**src/rtl/pwm_deadtime.sv**
```systemverilog
`default_nettype none
// +----------------------------------------------------------------------------+
// | Module      : pwm_deadtime                                                 |
// | Description : Complementary gate-drive generator. Each channel converts    |
// |               one PWM bit into a high-side / low-side pair separated by a  |
// |               programmable dead-time gap, with per-channel enable and a    |
// |               sticky, shared fault shutdown.                               |
// | Ports       : i_wb_clk     system clock                                    |
// |               i_wb_rst_n   asynchronous active-low reset                   |
// |               i_pwm        PWM timer outputs (asynchronous)                |
// |               i_en         per-channel enable (level)                      |
// |               i_dead       per-channel dead time, dt_width bits each       |
// |               i_fault      external fault (asynchronous, active-high)      |
// |               i_fault_clr  one-cycle pulse that clears a latched fault     |
// |               o_hs / o_ls  high-side / low-side gate drives                |
// |               o_fault_sts  fault latch status                              |
// | Revision    : 1.0 - initial release                                        |
// +----------------------------------------------------------------------------+
module pwm_deadtime #(
  parameter int num_ch   = 4,
  parameter int dt_width = 8
) (
  input  logic                       i_wb_clk,
  input  logic                       i_wb_rst_n,
  input  logic [num_ch-1:0]          i_pwm,
  input  logic [num_ch-1:0]          i_en,
  input  logic [num_ch*dt_width-1:0] i_dead,
  input  logic                       i_fault,
  input  logic                       i_fault_clr,
  output logic [num_ch-1:0]          o_hs,
  output logic [num_ch-1:0]          o_ls,
  output logic                       o_fault_sts
);

  typedef enum logic [2:0] {
    ST_IDLE   = 3'd0,
    ST_LOW    = 3'd1,
    ST_DEAD_R = 3'd2,
    ST_HIGH   = 3'd3,
    ST_DEAD_F = 3'd4
  } state_t;

  // Two-flop synchronizers for the asynchronous inputs.
  logic [num_ch-1:0] pwm_meta_q;
  logic [num_ch-1:0] pwm_s_q;
  logic              fault_meta_q;
  logic              fault_s_q;
  logic              fault_q;
  logic              fault_d;

  always_ff @(posedge i_wb_clk or negedge i_wb_rst_n) begin
    if (!i_wb_rst_n) begin
      pwm_meta_q   <= '0;
      pwm_s_q      <= '0;
      fault_meta_q <= 1'b0;
      fault_s_q    <= 1'b0;
      fault_q      <= 1'b0;
    end else begin
      pwm_meta_q   <= i_pwm;
      pwm_s_q      <= pwm_meta_q;
      fault_meta_q <= i_fault;
      fault_s_q    <= fault_meta_q;
      fault_q      <= fault_d;
    end
  end

  // A clear request is only honoured once the synchronized fault has gone away.
  always_comb begin
    fault_d = fault_q;
    if (fault_s_q) begin
      fault_d = 1'b1;
    end else if (i_fault_clr) begin
      fault_d = 1'b0;
    end
  end

  assign o_fault_sts = fault_q;

  for (genvar i = 0; i < num_ch; i++) begin : g_ch
    state_t              state_q;
    state_t              state_d;
    logic [dt_width-1:0] cnt_q;
    logic [dt_width-1:0] cnt_d;
    logic [dt_width-1:0] dead;
    logic                hs_q;
    logic                ls_q;

    // Dead time is only captured on entry to a dead state, so a gap in
    // progress is immune to later changes of i_dead.
    assign dead = i_dead[dt_width*i +: dt_width];

    always_comb begin
      state_d = state_q;
      cnt_d   = cnt_q;
      if (fault_s_q || !i_en[i]) begin
        state_d = ST_IDLE;
        cnt_d   = '0;
      end else begin
        case (state_q)
          ST_IDLE: begin
            if (!fault_q) state_d = ST_LOW;
          end
          ST_LOW: begin
            if (pwm_s_q[i]) begin
              if (dead == '0) begin
                state_d = ST_HIGH;
              end else begin
                state_d = ST_DEAD_R;
                cnt_d   = dead;
              end
            end
          end
          ST_DEAD_R: begin
            if (!pwm_s_q[i]) begin
              // Pulse shorter than the dead time: swallow it.
              state_d = ST_LOW;
              cnt_d   = '0;
            end else if (cnt_q == dt_width'(1)) begin
              state_d = ST_HIGH;
              cnt_d   = '0;
            end else begin
              cnt_d = cnt_q - dt_width'(1);
            end
          end
          ST_HIGH: begin
            if (!pwm_s_q[i]) begin
              if (dead == '0) begin
                state_d = ST_LOW;
              end else begin
                state_d = ST_DEAD_F;
                cnt_d   = dead;
              end
            end
          end
          ST_DEAD_F: begin
            if (pwm_s_q[i]) begin
              // Low glitch shorter than the dead time: back to high side.
              state_d = ST_HIGH;
              cnt_d   = '0;
            end else if (cnt_q == dt_width'(1)) begin
              state_d = ST_LOW;
              cnt_d   = '0;
            end else begin
              cnt_d = cnt_q - dt_width'(1);
            end
          end
          default: begin
            state_d = ST_IDLE;
            cnt_d   = '0;
          end
        endcase
      end
    end

    // Outputs are decoded from the next state and registered alongside it,
    // so they are glitch-free and can never both be high.
    always_ff @(posedge i_wb_clk or negedge i_wb_rst_n) begin
      if (!i_wb_rst_n) begin
        state_q <= ST_IDLE;
        cnt_q   <= '0;
        hs_q    <= 1'b0;
        ls_q    <= 1'b0;
      end else begin
        state_q <= state_d;
        cnt_q   <= cnt_d;
        hs_q    <= (state_d == ST_HIGH);
        ls_q    <= (state_d == ST_LOW);
      end
    end

    assign o_hs[i] = hs_q;
    assign o_ls[i] = ls_q;
  end

endmodule
`default_nettype wire

```
**config.mk**
```make
export PLATFORM = asap7
export DESIGN_NAME = pwm_deadtime
export DESIGN_NICKNAME = d
export VERILOG_FILES = /design/src/rtl/pwm_deadtime.sv
export SDC_FILE = /design/constraint.sdc
export NUM_CORES = 1
export LEC_CHECK = 0
export BUFFER_PORTS_ARGS = -buffer_cell BUFx2_ASAP7_75t_R
export CAP_MARGIN = 20
export CORE_MARGIN = 3
export CORE_UTILIZATION = 40
export CORNER = WC
export DETAILED_ROUTE_END_ITERATION = 12
export PLACE_DENSITY_LB_ADDON = 0.2
export SYNTH_ARGS = -nofsm -noshare
export SYNTH_HDL_FRONTEND = slang
export SYNTH_SLANG_ARGS = --single-unit
export TNS_END_PERCENT = 50
```
**constraint.sdc**
```tcl
# times in ps, capacitances in fF
create_clock -name i_wb_clk -period 375 [get_ports i_wb_clk]
set_clock_uncertainty 20 [all_clocks]
set_input_delay 56.25 -clock i_wb_clk [delete_from_list [all_inputs] [get_ports i_wb_clk]]
set_output_delay 56.25 -clock i_wb_clk [all_outputs]
set_load 0.5 [all_outputs]
```
==> reports/metrics.yaml, run 1 <==
detailed_place_hpwl_um: 1087
ioPinCount: 53
nets: 735
grt_pass1_vias: 4766
peakVddDrop_uv: 1478
wl_per_cell_um: 1.834
netlist_area_um2: 58.32
worstPathMaxFanout: 8
diodes: 0
clockBufferDepth: 2
synth-xor-area-share_pct: 7.425
grt_overflow_total: 0
initial_core_util_pct: 41.71
rr_endpoint: "g_ch[2].cnt_q[7]"
worst_path_largest_cell_delay_ps: 102
drtAntennaViolNets: 0
m2_length_um: 542
stdcell_count: 781
crit_type: "reg2reg"
cpMostUsedCell: "OR2x2"
synth_seq_cells: 63
timing.final.crit_share_pct: 106.0
hold_viol: 0
grt_use_total_pct: 5.314
synth_ff_type: "DFFASRHQNx1"
fmax_mhz: 2516
cts-root-buf: "BUFx4"
clkTransAtPathRegs_ps: 31
cts_tree: "done"
end_kind: "register"
cp_slowest_cell: "DFFASRHQNx1"
clkSinkCount: 63
min_to: "g_ch[0].state_q[0]"
setup_violations: 38
min-delay-start: "i_en[0]"
grt_pass1_wl_um: 2269
holdPathStages: 3
multi_input_area_um2: 30.47
vias: 5100
worst_hold_slack_ps: 4.615
drc_errors: 0
synth_comb_area_leader: "simple AND/OR/NAND/NOR gates"
syn_area_per_cell_um2: 0.1385
placed_cells: 714
yosysSeqAreaShare_pct: 40.95
hold_class: "in2reg"
wl_um: 1432
h-tree-depth: 3
cts_buffers: 9
worst-r2r-cell-count: 6
maxSlewViolCount: 0
gp_congestion: 0.5134
cp.arrival_ps: 464
finalCriticalPeriod_ps: 397.5
rows: 43
r2r_setup_slack_ps: -22
slew_headroom_pct: 53.51
worstPathRequired_ps: 442
synthToLayoutAreaGrowth_pct: 39.88
rsz0062_at_grt: "true"
synth_cells: 421
start_kind: "register"
final_cell_mix: "BUFx2 (180), DFFASRHQNx1 (63), TIEHIx1 (63), INVx1 (59)"
max_cap_viol_count: 0
fill_cells: 758
synthSimpleGateAreaFrac_pct: 22.15
dr_wl_m4_um: 144
critical_path.cell_chain: "BUFx3 -> XNOR2x2 -> OR2x2 -> OA21x2 -> AO32x1 -> OR2x2"
numPortBuffers: 52
insertion_delay_ps: 92
synthArstFlopShare_pct: 100.0
r2r_start: "pwm_s_q[2]"
synth_compound_area_share_pct: 20.98
coreArea_um2: 139.8
violations: "setup timing"
grt_max_degree: 31
crit_buf_inv: 1
via_per_inst: 6.530
setup_slack_ps: -22.48
first_iter_violations: 142
first_pass_iters: 4
path_delay_family: "flip-flops"
dieArea_um2: 326.7
yosys_warnings: 1
seq_area_um2: 23.88
drive_gt1_share_pct: 49.21
tightest_slew_ps: 148.8
die_y_um: 18.07
dr_wl_m3_um: 654
synthAdderAreaFrac_pct: 0
die_x_um: 18.07
p_leak_nw: 1050
synth.distinct_cells: 33
final_common_cell: "BUFx2"
p_per_area_nw_per_um2: 3429
fin_tns_setup_ps: -374.4
status: "finished with violations"
## flip-flops by register name, summed over array words and instances (netlist names)
signal and flops:
g_ch.cnt_q 32, fault_meta_q 1, pwm_meta_q 4, g_ch.state_q 12
fault_s_q 1, o_fault_sts 1, g_ch.ls_q 4, g_ch.hs_q 4
pwm_s_q 4
## per-layer routing
layer,part of all wire [%],vias to the layer above,GRT usage (%)
M7,0,-,0
M6,0,0,0
M5,6.3,4,2.699
M4,10,56,1.647
M3,46,269,9.971
M2,38,2779,11.70
M1,-,1992,-
## report_power, final
part / total (mW) / switching, mW / internal (mW)
registers: 0.0967 / 0.00166 / 0.0949
clock network: 0.130 / 0.0568 / 0.0730
logic: 0.0531 / 0.0253 / 0.0269
## cells by family after synthesis
group / Yosys count
other cells: 1
buf+inv: 91
compound gates: 101
xor+xnor: 27
simple gates: 138
flops: 63
## synthesized netlist by cell type, drive strengths merged, types with 2 or more instances
library cell / count / area [µm²]
XNOR2: 24 / 3.849
OA211: 5 / 0.5832
NAND3: 2 / 0.3208
OAI21: 3 / 0.3499
AOI211: 5 / 0.8748
AO221: 2 / 0.2916
AOI21: 5 / 0.5832
AO32: 33 / 3.849
NOR2: 7 / 0.6124
OA21: 14 / 1.429
AND4: 17 / 1.735
AND2: 17 / 1.487
INV: 69 / 3.033
AND5: 7 / 0.8165
OR4: 15 / 1.531
AO21: 9 / 0.7873
OR2: 12 / 1.050
NAND2: 15 / 1.312
OR3: 12 / 1.050
DFFASRHQN: 63 / 23.88
BUF: 22 / 1.881
AO22: 23 / 3.135
AND3: 33 / 2.887
XOR2: 3 / 0.4811
## per-stage QoR
step                      utilization [%]  cell area [µm²]  power (mW)  setup WS [ps]
after detailed placement            53.55            74.87      0.1448         -43.21
after CTS                           57.57            80.48      0.2796         -18.66
after global placement              53.55            74.87      0.1445         -35.45
after global routing                58.35            81.58      0.2902         -31.93
final                               58.35            81.58      0.2797         -22.48
after floorplan                         -            61.54      0.1236         -35.13
## tightest hold or removal path, stage by stage
cell and delay (ps):
BUFx2 23, BUFx2 35, AND3x1 26
## how the worst max path moves through the flow
stage                                   from  depth (start not counted)  slack (ps)               end
final                             pwm_s_q[2]                          6         -22  g_ch[2].cnt_q[7]
after global routing              pwm_s_q[2]                          7         -32  g_ch[2].cnt_q[3]
after CTS                         pwm_s_q[2]                          6         -19  g_ch[2].cnt_q[7]
after detailed placement           i_dead[4]                          7         -43  g_ch[0].cnt_q[1]
after global placement             i_dead[4]                          7         -35  g_ch[0].cnt_q[1]
after floorplan           g_ch[3].state_q[1]                          6         -35  g_ch[3].cnt_q[7]
## timing repair
item	CTS	global route
endpoints found under the setup margin	43	46
setup buffers	13	3
pin swaps	39	27
hold buffers	29	8
endpoints found under the hold margin	43	8
resized for setup	15	15
## final cells by class
| type | instances | area share, % |
|---|---|---|
| Sequential cell | 63 | 29.28 |
| Multi-Input combinational cell | 266 | 37.35 |
| Tap cell | 86 | 3.074 |
| Inverter | 69 | 3.878 |
| Clock buffer | 14 | 2.270 |
| Tie cell | 63 | 3.378 |
| Clock inverter | 1 | 0.1072 |
| Timing Repair Buffer | 219 | 20.66 |
(Power assumes the default switching activity.)
==> run 2: changes to the inputs <==
HOLD_SLACK_MARGIN = 10.0   (was not set)
SETUP_SLACK_MARGIN = 15.0   (was not set)
==> reports/metrics.yaml, run 2 (synthesis results as in run 1) <==
numPortBuffers: 52
r2r_setup_slack_ps: -23
worstPathRequired_ps: 417
die_x_um: 18.07
largest_reg_flops: 32
grt_pass1_wl_um: 2285
gp_congestion: 0.5357
fill_cells: 757
reg.largest.list: "g_ch.cnt_q x32, g_ch.state_q x12"
initial_core_util_pct: 41.71
via_per_inst: 6.504
start_kind: "register"
finalCriticalPeriod_ps: 398.0
insertion_delay_ps: 92
crit_buf_inv: 1
multi_input_area_um2: 30.62
grt_overflow_total: 0
tightest_slew_ps: 198.1
drc_errors: 0
die_y_um: 18.07
r2r_start: "g_ch[2].state_q[1]"
detailed_place_hpwl_um: 1123
worst_path_largest_cell_delay_ps: 103
ioPinCount: 53
max_cap_viol_count: 0
cp.arrival_ps: 440
cts_buffers: 9
timing.final.crit_share_pct: 106.1
grt_use_total_pct: 5.351
critical_path.cell_chain: "BUFx3 -> OR3x1 -> AOI211x1 -> AND4x1 -> OR2x2"
nets: 751
first_pass_iters: 4
seq_area_um2: 23.88
cp_slowest_cell: "DFFASRHQNx1"
worstPathMaxFanout: 6
wl_um: 1462
violations: "setup timing"
p_leak_nw: 1067
hold_class: "in2reg"
path_depth: 5
grt_pass1_vias: 4923
h-tree-depth: 3
setup_violations: 31
fmax_mhz: 2513
final_common_cell: "BUFx2"
vias: 5190
wl_per_cell_um: 1.832
worst_hold_slack_ps: 17.86
cts-root-buf: "BUFx4"
cts_tree: "done"
startpoint: "g_ch[2].state_q[1]"
p_per_area_nw_per_um2: 3379
clockBufferDepth: 2
rr_endpoint: "g_ch[2].cnt_q[7]"
clkTransAtPathRegs_ps: 31
drtAntennaViolNets: 0
path_delay_family: "simple AND/OR/NAND/NOR gates"
synthToLayoutAreaGrowth_pct: 42.18
grt_max_degree: 29
top_register: "g_ch.cnt_q"
grt_util_m2_pct: 11.23
fin_tns_setup_ps: -322.1
final_cell_mix: "BUFx2 (196), DFFASRHQNx1 (63), TIEHIx1 (63), INVx1 (61), BUFx3 (35)"
grt_use_m3_pct: 10.59
drive_gt1_share_pct: 49.86
coreArea_um2: 139.8
status: "finished with violations"
first_iter_violations: 125
maxSlewViolCount: 0
busiest_layer: "M2"
grtUsagem4_pct: 1.406
dieArea_um2: 326.7
worst-r2r-cell-count: 5
end_kind: "register"
slew_headroom_pct: 38.11
setup_slack_ps: -22.99
rows: 43
crit_end: "g_ch[2].cnt_q[7]"
diodes: 0
peakVddDrop_uv: 1775
hold_viol: 0
crit_type: "reg2reg"
rsz0062_at_grt: "true"
clkSinkCount: 63
run 2: cell count changes in the layout (fill, tap and decap cells not counted), moves of 2 or more:
cell | previous run | this run
BUFx3 | 33 | 35
AO22x2 | 11 | 9
AO22x1 | 12 | 14
BUFx2 | 180 | 196
BUFx8 | 3 | 1
INVx3 | 0 | 2
INVx2 | 10 | 7
INVx1 | 59 | 61
run 2: worst min path at each step:
| stage | slack [ps] | endpoint | startpoint | depth (start not counted) |
|---|---|---|---|---|
| after global routing | 14 | g_ch[2].cnt_q[6] | i_dead[22] | 3 |
| final | 18 | g_ch[2].cnt_q[6] | i_dead[22] | 3 |
| after global placement | 43 | pwm_meta_q[2] | i_pwm[2] | 1 |
| after floorplan | 8 | fault_meta_q | i_wb_rst_n | 0 |
| after detailed placement | 43 | fault_meta_q | i_fault | 1 |
| after CTS | 14 | g_ch[2].cnt_q[6] | i_dead[22] | 3 |
run 2: report_power, final:
group          leakage (nW)  switching, mW  total, mW  internal, mW
clock                  33.8         0.0565      0.128        0.0716
sequential              122        0.00160     0.0967        0.0950
combinational           912         0.0260     0.0554        0.0284
run 2: repair_timing:
action | CTS | global route
setup buffers | 15 | 3
pin swaps | 55 | 12
hold endpoints to repair | 70 | 0
setup endpoints to repair | 47 | 48
gates cloned | 0 | 0
hold buffers | 51 | 0
gates resized for setup | 24 | 8
run 2: layer usage:
| layer | share of wire [%] | up-vias | wire, µm |
|---|---|---|---|
| M1 | - | 2025 | - |
| M2 | 36 | 2816 | 527 |
| M3 | 49 | 284 | 714 |
| M4 | 8.0 | 65 | 117 |
| M5 | 7.0 | 0 | 103 |
| M6 | 0 | 0 | 0 |
| M7 | 0 | - | 0 |
run 2: tightest hold or removal path, stage by stage:
cell     delay, ps
BUFx2           25
AO32x1          33
AO221x1         39
run 2: area by class of cell:
class / count / share of cell area (%)
multi-input cells: 266 / 36.93
flip-flops and latches: 63 / 28.80
repair buffers: 235 / 21.80
inverters: 69 / 3.798
tie cells: 63 / 3.323
well taps: 86 / 3.024
clock buffers: 15 / 2.233
clock inverters: 1 / 0.08792
run 2: stage by stage:
step	area (µm²)	worst slack (ps)	total power, mW	instances	utilization, %
global placement	74.75	-34.35	0.1443	714	53.47
floorplan	61.54	-35.13	0.1236	483	-
detailed placement	74.75	-42.01	0.1446	714	53.47
CTS	82.48	-17.96	0.2812	795	58.99
finish	82.92	-22.99	0.2802	798	59.31
global route	82.92	-30.50	0.2904	798	59.31
==> run 3: changes to the inputs <==
PLACE_DENSITY_LB_ADDON = 0.1   (was 0.2)
==> reports/metrics.yaml, run 3 (synthesis results as in run 1) <==
status: "finished with violations"
violations: "setup timing"
gp_congestion: 0.5202
clockBufferDepth: 2
cts-root-buf: "BUFx4"
dpl-instance-area_um2: 75.86
end_kind: "register"
final_common_cell: "BUFx2"
p_per_area_nw_per_um2: 3229
diodes: 0
m2_length_um: 547
finalCriticalPeriod_ps: 397.4
clkSinkCount: 63
worstPathMaxFanout: 7
worst_path_largest_cell_delay_ps: 102
setup_slack_ps: -22.36
grt_pass1_wl_um: 2291
insertion_delay_ps: 91
switchingPower_mw: 0.08410
coreArea_um2: 139.8
tightest_slew_ps: 204.7
initial_core_util_pct: 41.71
max_cap_viol_count: 0
largest_reg_flops: 32
slew_headroom_pct: 36.03
dieArea_um2: 326.7
p_leak_nw: 1052
die_x_um: 18.07
nets: 747
timing.final.crit_share_pct: 106.0
pwr-share-seq_pct: 36.5
first_pass_iters: 4
intPower_mw: 0.1798
hold_viol: 0
crit_type: "reg2reg"
dr_wl_m4_um: 126
dr_wl_m3_um: 678
hold_class: "in2async"
numPortBuffers: 52
grt_max_degree: 29
detailed_place_hpwl_um: 1114
clkTransAtPathRegs_ps: 33
worst_hold_slack_ps: 17.57
start_kind: "register"
via_per_inst: 6.482
die_y_um: 18.07
fmax_mhz: 2517
final_cell_mix: "BUFx2 (199), DFFASRHQNx1 (63), TIEHIx1 (63), INVx1 (59), AO32x1 (33)"
peakVddDrop_uv: 1464
drive_gt1_share_pct: 49.65
critical_path.cell_chain: "BUFx3 -> NAND2x2 -> OR2x2 -> AND5x2 -> AND4x1 -> AO221x1"
reg.largest.list: "g_ch.cnt_q x32, g_ch.state_q x12"
h-tree-depth: 3
maxSlewViolCount: 0
drtAntennaViolNets: 0
grt_overflow_total: 0
cp.arrival_ps: 446
synthToLayoutAreaGrowth_pct: 40.68
first_iter_violations: 99
worstPathRequired_ps: 423
ioPinCount: 53
swShare_pct: 31.74
cp_slowest_cell: "DFFASRHQNx1"
top_register: "g_ch.cnt_q"
preCtsSetupSlack_ps: -43.79
wl_um: 1439
vias: 5140
wl_per_cell_um: 1.815
rsz0062_at_grt: "true"
grt_pass1_vias: 4767
fin_area_um2: 82.04
cts_buffers: 9
drc_errors: 0
setup_violations: 38
grt_use_total_pct: 5.388
rows: 43
pwr-share-comb_pct: 20.5
cts_tree: "done"
clock_power_share_pct: 42.9
run 3: cell types whose count changed in the layout (fill, tap and decap cells not counted), sizes merged:
| cell | previous run | this run |
|---|---|---|
| BUF | 250 | 244 |
| INV | 70 | 71 |
run 3: power groups by stage:
stage	Clock, mW	Sequential (mW)	Combinational (mW)
2_1_floorplan	0	0.0998	0.0238
3_3_place_gp	0	0.0994	0.0469
3_5_place_dp	0	0.0994	0.0472
4_1_cts	0.116	0.0968	0.0538
5_1_grt	0.120	0.0969	0.0576
6_report	0.114	0.0968	0.0543
run 3: path summary, 6_finish.rpt:
kind | start | to | slack, ps | depth (start not counted)
max | g_ch[1].state_q[1] | g_ch[1].cnt_q[6] | -22 | 6
min | i_wb_rst_n | g_ch[1].cnt_q[6] | 18 | 4
max reg2reg | g_ch[1].state_q[1] | g_ch[1].cnt_q[6] | -22 | 6
min reg2reg | pwm_meta_q[1] | pwm_s_q[1] | 44 | 1
max in group asynchronous | i_wb_rst_n | g_ch[0].cnt_q[7] | 225 | 4
min in group i_wb_clk | i_pwm[0] | pwm_meta_q[0] | 21 | 4
run 3: per-stage QoR:
stage | util, % | setup TNS, ps | power, mW | std cells
after floorplan | - | -485.5 | 0.1236 | 483
after global placement | 54.26 | -852.3 | 0.1463 | 730
after detailed placement | 54.26 | -982.5 | 0.1467 | 730
after CTS | 58.48 | -366.0 | 0.2666 | 791
after global routing | 58.68 | -881.1 | 0.2749 | 793
final | 58.68 | -394.1 | 0.2649 | 793
run 3: worst max-delay path: cells and delay by family, from the launching register on:
kind / cells / cell delay, ps
simple gates: 4 / 177
compound gates: 1 / 31
flops: 1 / 102
buf+inv: 1 / 43
run 3: area by class of cell:
type / instances / area, µm²
inverters: 69 / 3.164
well taps: 86 / 2.508
flip-flops and latches: 63 / 23.88
tie cells: 63 / 2.756
fillers: 756 / 57.77
clock inverters: 2 / 0.1604
clock buffers: 13 / 1.473
repair buffers: 231 / 17.71
multi-input cells: 266 / 30.38
run 3: what timing repair did:
item                                   CTS  global route
setup endpoints to repair               47            49
hold buffers                            39             0
gates resized for setup                 26             5
pin swaps                               57            21
endpoints found under the hold margin   57             0
setup buffers                            7             2
run 3: metal layers:
| layer | up-vias | track usage [%] |
|---|---|---|
| M3 | 266 | 10.32 |
| M5 | 2 | 2.539 |
| M7 | - | 0 |
| M1 | 2016 | - |
| M2 | 2799 | 11.88 |
| M4 | 57 | 1.563 |
| M6 | 0 | 0 |
